===== src/rtl/hit_judge.sv =====
// Whack-a-mole hit judge: strike edges, BCD score, lives and game over.
// One strike per cooldown window; fail edges cost lives until OVER.
module hit_judge #(
    parameter int unsigned COOLDOWN = 4,
    parameter int unsigned LIVES    = 3
) (
    input  logic       clk,
    input  logic       rst,
    input  logic [9:0] mole,
    input  logic [9:0] fail,
    input  logic [9:0] sw,
    output logic [9:0] hit_clr,
    output logic [7:0] score,
    output logic [1:0] lives,
    output logic       game_over
);

    typedef enum logic [1:0] {PLAY, COOL, OVER} state_t;

    state_t     state, state_n;
    logic [9:0] sw_q, fail_q;
    logic [9:0] se, fe, hit_mask, hit_n, fe_cost;
    logic [7:0] cnt, cnt_n, score_n;
    logic [1:0] lives_n;
    logic [3:0] cost;
    logic       one_hot, many, go_n;

    function automatic logic [7:0] bcd_inc(input logic [7:0] s);
        if (s == 8'h99)
            return s;
        if (s[3:0] == 4'd9)
            return {s[7:4] + 4'd1, 4'd0};
        return {s[7:4], s[3:0] + 4'd1};
    endfunction

    function automatic logic [7:0] bcd_dec(input logic [7:0] s);
        if (s == 8'h00)
            return s;
        if (s[3:0] == 4'd0)
            return {s[7:4] - 4'd1, 4'd9};
        return {s[7:4], s[3:0] - 4'd1};
    endfunction

    // Edge detection, strike classification and the life cost of fail edges
    always_comb begin
        se       = sw & ~sw_q;
        fe       = fail & ~fail_q;
        one_hot  = (se != 10'd0) && ((se & (se - 10'd1)) == 10'd0);
        many     = (se != 10'd0) && !one_hot;
        hit_mask = (state == PLAY && one_hot) ? (se & mole) : 10'd0;
        fe_cost  = fe & ~hit_mask;
        cost     = 4'd0;
        for (int i = 0; i < 10; i++)
            cost = cost + {3'd0, fe_cost[i]};
    end

    // Next-state, score, lives and registered-output values
    always_comb begin
        state_n = state;
        cnt_n   = cnt;
        score_n = score;
        lives_n = lives;
        hit_n   = 10'd0;
        unique case (state)
            PLAY: begin
                if (one_hot) begin
                    state_n = COOL;
                    cnt_n   = 8'(COOLDOWN - 1);
                    if (hit_mask != 10'd0) begin
                        hit_n   = hit_mask;
                        score_n = bcd_inc(score);
                    end else begin
                        score_n = bcd_dec(score);
                    end
                end else if (many) begin
                    state_n = COOL;
                    cnt_n   = 8'(COOLDOWN - 1);
                end
            end
            COOL: begin
                if (cnt == 8'd0)
                    state_n = PLAY;
                else
                    cnt_n = cnt - 8'd1;
            end
            OVER: begin
                hit_n = 10'h3FF;
            end
            default: state_n = PLAY;
        endcase
        if (state != OVER && cost != 4'd0) begin
            if (cost >= {2'b00, lives}) begin
                lives_n = 2'd0;
                state_n = OVER;
            end else begin
                lives_n = lives - cost[1:0];
            end
        end
        if (state_n == OVER)
            hit_n = 10'h3FF;
        go_n = (state_n == OVER);
    end

    // State and output registers; input history tracks levels even in reset
    always_ff @(posedge clk) begin
        sw_q   <= sw;
        fail_q <= fail;
        if (rst) begin
            state     <= PLAY;
            cnt       <= 8'd0;
            score     <= 8'h00;
            lives     <= 2'(LIVES);
            hit_clr   <= 10'd0;
            game_over <= 1'b0;
        end else begin
            state     <= state_n;
            cnt       <= cnt_n;
            score     <= score_n;
            lives     <= lives_n;
            hit_clr   <= hit_n;
            game_over <= go_n;
        end
    end

endmodule

===== config.mk =====
export PLATFORM = ihp-sg13g2
export DESIGN_NAME = hit_judge
export DESIGN_NICKNAME = d
export VERILOG_FILES = /design/src/rtl/hit_judge.sv
export SDC_FILE = /design/constraint.sdc
export NUM_CORES = 1
export LEC_CHECK = 0
export BUFFER_PORTS_ARGS = -buffer_cell sg13g2_buf_4
export CAP_MARGIN = 20
export CORE_UTILIZATION = 50
export DETAILED_ROUTE_END_ITERATION = 6
export PLACE_DENSITY = 0.73
export SLEW_MARGIN = 20
export SYNTH_ARGS = -nofsm -noshare
export SYNTH_HDL_FRONTEND = slang
export SYNTH_SLANG_ARGS = --single-unit

===== constraint.sdc =====
create_clock -name clk -period 5.2 [get_ports clk]
set_clock_uncertainty 0.15 [all_clocks]
set_input_delay 1.04 -clock clk [delete_from_list [all_inputs] [get_ports clk]]
set_output_delay 1.04 -clock clk [all_outputs]
set_load 0.03 [all_outputs]

==> run metrics, run 1 <==
outcome complete, no violations; worst r2r path cells 14; Post-CTS Hold Fix Bufs 0; row count 27; postcts setup bufs 0; DP HPWL 8390 µm; Final Net Count 507; die area 0.0196 mm²; Metal4 WL 233 µm; drt via density 5.90; yosys warns 1; DRT iter0 DRCs 215; synthesis-stage register bit count 50; total power 1180 µW; Leak 0.274 µW; Avg Inst Size Synth 15.2 µm²; CTS root buf buf_4; post-synth top area share 0.444; Yosys cell types 32; Mapped Area 0.00552 mm²; # resized after CTS 0; IO buf count 52; DR pass1 iterations 4; grt ovf 0; Final Util 0.634; Clock transition at path regs 0.05 ns; nature of the critical path endpoint flop; initial core utilization 0.517; Worst EP required 5.15 ns; pin count of the biggest net entering global routing 9; cts bufs inserted 9; number of global-route vias before repair 2929; Relative slew margins 0.865; mux contribution to synthesized area 0.0263; Longest Clk Path Bufs 2; RSZ-0062 raised after global routing false; fin worst setup slack 1.50 ns; GPL Wtd Cong 0.506; gr usage total 0.0755; largest cells by area after synthesis dfrbpq_1, nor2_1, nand2_1; Metal2 Wirelength 5180 µm; Post-Route WL 10300 µm; Place WS 1.30 ns; Yosys top cell by area dfrbpq_1; P&R area growth vs syn 22.8%; total number of vias 2827; Antenna Nets Post-Route 0; die height 140 µm; DIE WIDTH 140 µm; global-route wire length before repair 17200 µm; post-detailed-route wirelength per cell 21.5 µm; crit path from sw[0]; worst slew pin tran 0.337 ns; Ant. Diodes 0; Clock Latency Late Sink 0.24 ns; Worst Hold Launch cnt[7]; Metal3 wire len 4860 µm; fmax 0.270 GHz; Hold Path Class flop to flop; max cap viols 0; Compound-Gate Fraction of Synth Area 0.160; Tcrit/Tclk final 0.712; VDD IR max 2.13 mV; largest family of logic cells by synthesized area simple AND/OR/NAND/NOR gates; Slew Limit Fails 0; ys flop type dfrbpq_1; setup TNS 0 ns; CTS tree built; Synth top cells by count dfrbpq_1, nor2_1, nand2_1; Final setup violation count 0; post-synthesis simple-gate area fraction 0.318; initial antenna violation count 0; n_taps 0; CP max FO 7; pins over their fanout limit 0; Reg-to-Reg Start sw_q[0]; CTS Sinks 50; core footprint 0.0107 mm²; Residual DRC 0; worst hold stages 2; htree depth 3; Worst Setup Start Kind input port; Ports 53; fraction of layout cells with a size suffix above 1 0.146; most frequent cell after synthesis dfrbpq_1; register area share after synthesis 0.444; Worst Setup Path Type input port to flop; Hold Vio Cnt, Final 0; CP arrival 3.65 ns; pwr dens 174 mW/mm²; crit path time final 3.70 ns; XOR/XNOR Fraction of Synth Area 0.0263; synthesized instance count 364
## where the power goes
part / total [µW] / switching (µW) / internal (µW)
combinational: 380 / 217 / 163
sequential: 643 / 33.6 / 609
clock: 156 / 88.8 / 67.4
## final timing paths
| check | end | slack, ns |
|---|---|---|
| max | hit_clr[4] | 1.50 |
| min | cnt[7] | 0.16 |
| max reg2reg | hit_clr[4] | 2.21 |
| min reg2reg | cnt[7] | 0.16 |
## worst max-delay path, stage by stage
cell,delay [ns]
buf_4,0.06
nor2b_2,0.11
or3_1,0.18
o21ai_1,0.13
and4_1,0.28
mux2_1,0.20
a221oi_1,0.19
mux2_1,0.24
or3_1,0.18
and2_1,0.08
o21ai_1,0.12
xnor2_1,0.23
a22oi_1,0.17
o21ai_1,0.33
nand3_1,0.12
## kinds of logic (layout without fill, tap and decap cells)
kind of cell | Yosys count | in the layout
other | 1 | 50
buffers and inverters | 20 | 86
DFF | 50 | 50
and+or+nand+nor | 191 | 191
xor gates and xnor gates | 10 | 10
muxes | 8 | 8
AOI/OAI and AO/OA | 84 | 84
## sequential cells by signal (all words and copies together), names as in the netlist
name,cells
lives,2
state,1
fail_q,10
hit_clr,10
game_over,1
cnt,8
score,8
sw_q,10
## layout make-up
type	count	area, µm²
tie cells	50	363
multi-input cells	293	2930
flip-flops and latches	50	2450
clock buffers	9	131
fillers	591	3900
clock inverters	6	32.7
inverters	12	65.3
repair buffers	59	806
## metrics by stage
stage / hold WS (ns) / instance area [µm²] / std cells
2_1_floorplan: 0.121 / 5870 / 413
3_3_place_gp: 0.138 / 6610 / 464
3_5_place_dp: 0.145 / 6610 / 464
4_1_cts: 0.160 / 6770 / 479
5_1_grt: 0.183 / 6770 / 479
6_report: 0.158 / 6770 / 479
## layout by cell type, fill, tap and decap left out, drive strengths merged
cell    Yosys  layout
nor2       38      38
buf         8      68
xor2        4       4
nand3b      2       2
nand4       7       7
dfrbpq     50      50
or3         9       9
and3        2       2
a22oi       7       7
a21oi      26      26
nor3        2       2
inv        12      18
tiehi       1      50
or2        11      11
and2       13      13
nand2      37      37
nor2b      21      21
a221oi     11      11
and4        4       4
xnor2       6       6
nand3      19      19
or4         3       3
o21ai      27      27
nor4        8       8
nand2b     15      15
mux2        8       8
a21o       13      13
## metal layers
layer | up-vias | GRT usage | part of all wire
Metal1 | 1498 | - | -
Metal2 | 1266 | 0.182 | 0.50
Metal3 | 61 | 0.126 | 0.47
Metal4 | 2 | 0 | 0.023
Metal5 | - | 0 | 0.0011
Note: power is estimated with default switching activity, not from simulation.
==> run 2, diff against run 1 <==
--- a/config.mk
+++ b/config.mk
@@ -9,7 +9,7 @@
 export CAP_MARGIN = 20
 export CORE_UTILIZATION = 50
 export DETAILED_ROUTE_END_ITERATION = 6
-export PLACE_DENSITY = 0.73
+export PLACE_DENSITY = 0.76
 export SLEW_MARGIN = 20
 export SYNTH_ARGS = -nofsm -noshare
 export SYNTH_HDL_FRONTEND = slang
==> constraint.sdc (replaced) <==
create_clock -name clk -period 3 [get_ports clk]
set_clock_uncertainty 0.15 [all_clocks]
set_input_delay 0.6 -clock clk [delete_from_list [all_inputs] [get_ports clk]]
set_output_delay 0.6 -clock clk [all_outputs]
set_load 0.03 [all_outputs]
==> run 2 against run 1 <==
Via count increased by 11%. Worst hold slack got worse by 0.0047 ns. Sequential cell count unchanged. Clock power increased by 71%. Utilization increased by 6.5 points. First-iteration DRC count shrank 18%. Combinational power rose by 97%. Critical path type unchanged. Highest routed layer unchanged.
==> run metrics, run 2 (same netlist as run 1, synthesis figures left out) <==
outcome complete, no violations; largest registers fail_q (10), hit_clr (10), sw_q (10); Antenna Nets Post-Route 0; Final Non-Filler Cells 561; cts bufs inserted 9; Clock Latency Late Sink 0.23 ns; Relative slew margins 0.887; global-route wire length before repair 18200 µm; Worst EP required 2.96 ns; crit path time final 2.90 ns; DP HPWL 9220 µm; crit path from sw[7]; initial antenna violation count 0; n_taps 0; CP max FO 5; Tcrit/Tclk final 0.966; Hold Vio Cnt, Final 0; Worst Hold Launch cnt[7]; initial core utilization 0.517; most frequent cells in the layout buf_1, buf_4, dfrbpq_1, tiehi, nor2_1; nature of the critical path endpoint flop; CTS tree built; Clock transition at path regs 0.05 ns; GPL Wtd Cong 0.514; core footprint 0.0107 mm²; Hold Path Class flop to flop; die height 140 µm; VDD IR max 3.33 mV; CTS Sinks 50; pwr dens 285 mW/mm²; commonest non-fill, non-tap cell in the layout buf_1; worst slew pin tran 0.284 ns; Slew Limit Fails 0; DIE WIDTH 140 µm; max cap viols 0; CP arrival 2.86 ns; DP Cell Count 536; RSZ-0062 raised after global routing true; gr usage total 0.0805; htree depth 3; total power 2130 µW; CTS root buf buf_4; Ant. Diodes 0; Ports 53; pin count of the biggest net entering global routing 9; Metal3 wire len 4830 µm; pins over their fanout limit 0; total number of vias 3144; Final Net Count 589; die area 0.0196 mm²; DRT iter0 DRCs 176; IO buf count 52; Leak 0.244 µW; fraction of layout cells with a size suffix above 1 0.152; Metal2 Wirelength 5990 µm; DR pass1 iterations 4; post-detailed-route wirelength per cell 20.3 µm; number of global-route vias before repair 3099; Post-Route WL 11400 µm; fmax 0.345 GHz; grt ovf 0; Reg-to-Reg Start sw_q[7]; Final Util 0.699; P&R area growth vs syn 35.4%; Metal4 WL 528 µm; Longest Clk Path Bufs 2; row count 27; fillers 537; Residual DRC 0; Storage cell area 0.00245 mm²; setup TNS 0 ns; Multi-input gate area 0.00295 mm²; Worst Setup Path Type input port to flop; Final setup violation count 0; drt via density 5.60; WHS 0.153 ns; Worst Setup Start Kind input port
run 2: cell types whose count changed in the layout (fill, tap and decap cells not counted), sizes merged:
cell | before | now
buf | 68 | 150
run 2: area by class of cell:
type / count / area share
Multi-Input combinational cell: 293 / 0.394
Clock inverter: 6 / 0.00437
Timing Repair Buffer: 141 / 0.198
Tie cell: 50 / 0.0486
Clock buffer: 9 / 0.0175
Inverter: 12 / 0.00874
Sequential cell: 50 / 0.328
run 2: worst paths after layout:
path	endpoint	slack, ns	depth (start not counted)
min	cnt[6]	0.15	2
min reg2reg	cnt[6]	0.15	2
max reg2reg	hit_clr[7]	0.38	17
max	hit_clr[7]	0.10	18
run 2: power by group:
group / internal, µW / switching, µW / total, µW
Combinational: 344 / 405 / 750
Clock: 117 / 150 / 267
Sequential: 1060 / 57.4 / 1110
Total: 1520 / 613 / 2130
run 2: per-layer routing:
metal	up-vias	track usage	part of all wire
Metal5	-	0	0.0023
Metal4	4	0.00214	0.046
Metal3	95	0.122	0.42
Metal2	1376	0.208	0.53
Metal1	1669	-	-
run 2: what timing repair did:
| action | 4_1_cts | 5_1_grt |
|---|---|---|
| gates resized for setup | 0 | 13 |
| setup endpoints to repair | 0 | 14 |
| setup buffers | 0 | 10 |
| hold buffers | 0 | 0 |
run 2: critical path, stage by stage:
cell and delay, ns:
buf_16 0.06, nor2b_2 0.09, nor4_2 0.17, a21o_1 0.15
and4_1 0.20, mux2_1 0.18, a221oi_1 0.18, mux2_1 0.24
o21ai_1 0.12, buf_2 0.11, nand3_1 0.11, buf_2 0.12
nand4_1 0.05, nand3_1 0.08, a22oi_1 0.13, buf_2 0.12
nor2_2 0.06, o21ai_1 0.09
run 2: per-stage QoR:
stage | setup slack, ns | cell area (µm²)
2_1_floorplan | -0.0722 | 5880
3_3_place_gp | -0.0696 | 7150
3_5_place_dp | -0.210 | 7150
4_1_cts | 0.0420 | 7310
5_1_grt | -0.0560 | 7470
6_report | 0.102 | 7470
==> run 3, diff against run 2 <==
--- a/config.mk
+++ b/config.mk
@@ -9,7 +9,7 @@
 export CAP_MARGIN = 20
 export CORE_UTILIZATION = 50
 export DETAILED_ROUTE_END_ITERATION = 6
-export PLACE_DENSITY = 0.76
+export PLACE_DENSITY = 0.73
 export SLEW_MARGIN = 20
 export SYNTH_ARGS = -nofsm -noshare
 export SYNTH_HDL_FRONTEND = slang
==> constraint.sdc (replaced) <==
create_clock -name clk -period 2.85 [get_ports clk]
set_clock_uncertainty 0.15 [all_clocks]
set_input_delay 0.57 -clock clk [delete_from_list [all_inputs] [get_ports clk]]
set_output_delay 0.57 -clock clk [all_outputs]
set_load 0.03 [all_outputs]
==> run 3 against run 2 <==
The run now ends with setup timing unresolved. Sequential share of layout area shrank 0.85 points. Cell area grew 2.7%. Sequential power grew 5%. Critical path type unchanged. Largest power group unchanged. Highest routed layer is now Metal4.
==> run metrics, run 3 (same netlist as run 1, synthesis figures left out) <==
CP top delay family buffers and inverters; crit path from sw[7]; WP depth 29; Slew Limit Fails 0; Worst Setup Start Kind input port; htree depth 3; most frequent cells in the layout buf_1, buf_4, dfrbpq_1, tiehi, nand2_1; CP max FO 5; post-detailed-route wirelength per cell 20.0 µm; GRT Max-Usage Layer Metal2; GRT Metal3 Usage 0.125; reg2reg end hit_clr[3]; Metal4 GRT Util 0.00333; slowest cell on the critical path nor4_2; VDD IR max 3.29 mV; fin worst setup slack -0.145 ns; Final setup violation count 14; Longest Clk Path Bufs 2; Final Non-Filler Cells 585; CP bufs+invs 22; CP arrival 2.95 ns; gr usage total 0.0811; initial core utilization 0.517; DP Cell Count 541; Ports 53; CTS tree built; Tcrit/Tclk final 1.05; worst slew pin tran 0.274 ns; pin count of the biggest net entering global routing 9; Worst Setup Path Type input port to flop; pins over their fanout limit 0; Post-CTS Hold Fix Bufs 0; P&R area growth vs syn 39.0%; row count 27; DP HPWL 9060 µm; die height 140 µm; global-route wire length before repair 18500 µm; fraction of layout cells with a size suffix above 1 0.154; Critical Path End hit_clr[3]; Post-Route WL 11700 µm; Metal2 Use GR 0.206; Clock transition at path regs 0.05 ns; number of global-route vias before repair 3179; Hold Vio Cnt, Final 0; largest registers fail_q (10), hit_clr (10), sw_q (10); Relative slew margins 0.891; worst r2r path cells 29; GPL Wtd Cong 0.544; DRT iter0 DRCs 264; crit path time final 2.99 ns; CTS Sinks 50; Final Net Count 613; nature of the critical path endpoint flop; Residual DRC 0; RSZ-0062 raised after global routing true; max cap viols 0; reg-to-reg slack, setup 0.11 ns; Worst EP required 2.81 ns; n_taps 0; most used cell along the critical path buf_1; Hold Path Class flop to flop; die area 0.0196 mm²; drt via density 5.55; Clock Latency Late Sink 0.23 ns; total number of vias 3249; Ant. Diodes 0; IO buf count 52; CP peak stage delay 0.17 ns; Antenna Nets Post-Route 0; cts bufs inserted 9; fmax 0.334 GHz; Reg-to-Reg Start sw_q[1]; failing checks setup timing; core footprint 0.0107 mm²; DR pass1 iterations 4; grt ovf 0; outcome finished with violations; initial antenna violation count 0; pwr dens 297 mW/mm²; CTS root buf buf_4; setup TNS -0.487 ns; commonest non-fill, non-tap cell in the layout buf_1; Leak 0.230 µW; DIE WIDTH 140 µm
## run 3: worst min-delay path by stage
stage / slack (ns) / endpoint / cells past startpoint / start
after floorplan: 0.12 / cnt[7] / 2 / cnt[7]
after global routing: 0.18 / cnt[6] / 2 / cnt[7]
after CTS: 0.16 / cnt[6] / 2 / cnt[7]
after detailed placement: 0.15 / cnt[6] / 2 / cnt[7]
after global placement: 0.13 / cnt[7] / 2 / cnt[7]
final: 0.16 / cnt[6] / 2 / cnt[7]
## run 3: layer usage
layer / routed length (µm) / vias up
Metal1: - / 1720
Metal2: 5990 / 1410
Metal3: 5070 / 119
Metal4: 660 / 0
Metal5: 0 / -
## run 3: what timing repair did
action,4_1_cts,5_1_grt
pin swaps,10,16
cloned,0,0
setup endpoints to repair,13,15
setup buffers,19,10
resized for setup,2,11
## run 3: tightest hold or removal path, stage by stage (launching register included)
cell and delay (ns):
dfrbpq_1 0.19, nand2_1 0.04, a21oi_1 0.05
## run 3: metrics by stage
step           instance area, µm²  worst slack (ns)  utilization  power [µW]  hold WS [ns]
3_5_place_dp                 7190            -0.319        0.673        1950         0.148
2_1_floorplan                5880            -0.192            -        1650         0.121
4_1_cts                      7490           0.00677        0.701        2250         0.158
3_3_place_gp                 7190            -0.201        0.673        1940         0.135
6_report                     7670            -0.145        0.718        2280         0.157
5_1_grt                      7670            -0.250        0.718        2400         0.176
## run 3: layout make-up
type	instances	area [µm²]
Tie cell	50	363
Timing Repair Buffer	165	1660
Clock inverter	6	32.7
Sequential cell	50	2450
Fill cell	540	3010
Multi-Input combinational cell	293	2960
Inverter	12	65.3
Clock buffer	9	131
## run 3: report_power, final
part,total (µW),switching [µW],internal [µW]
logic,814,436,378
registers,1170,62.2,1110
clock network,289,166,123
total,2280,664,1610
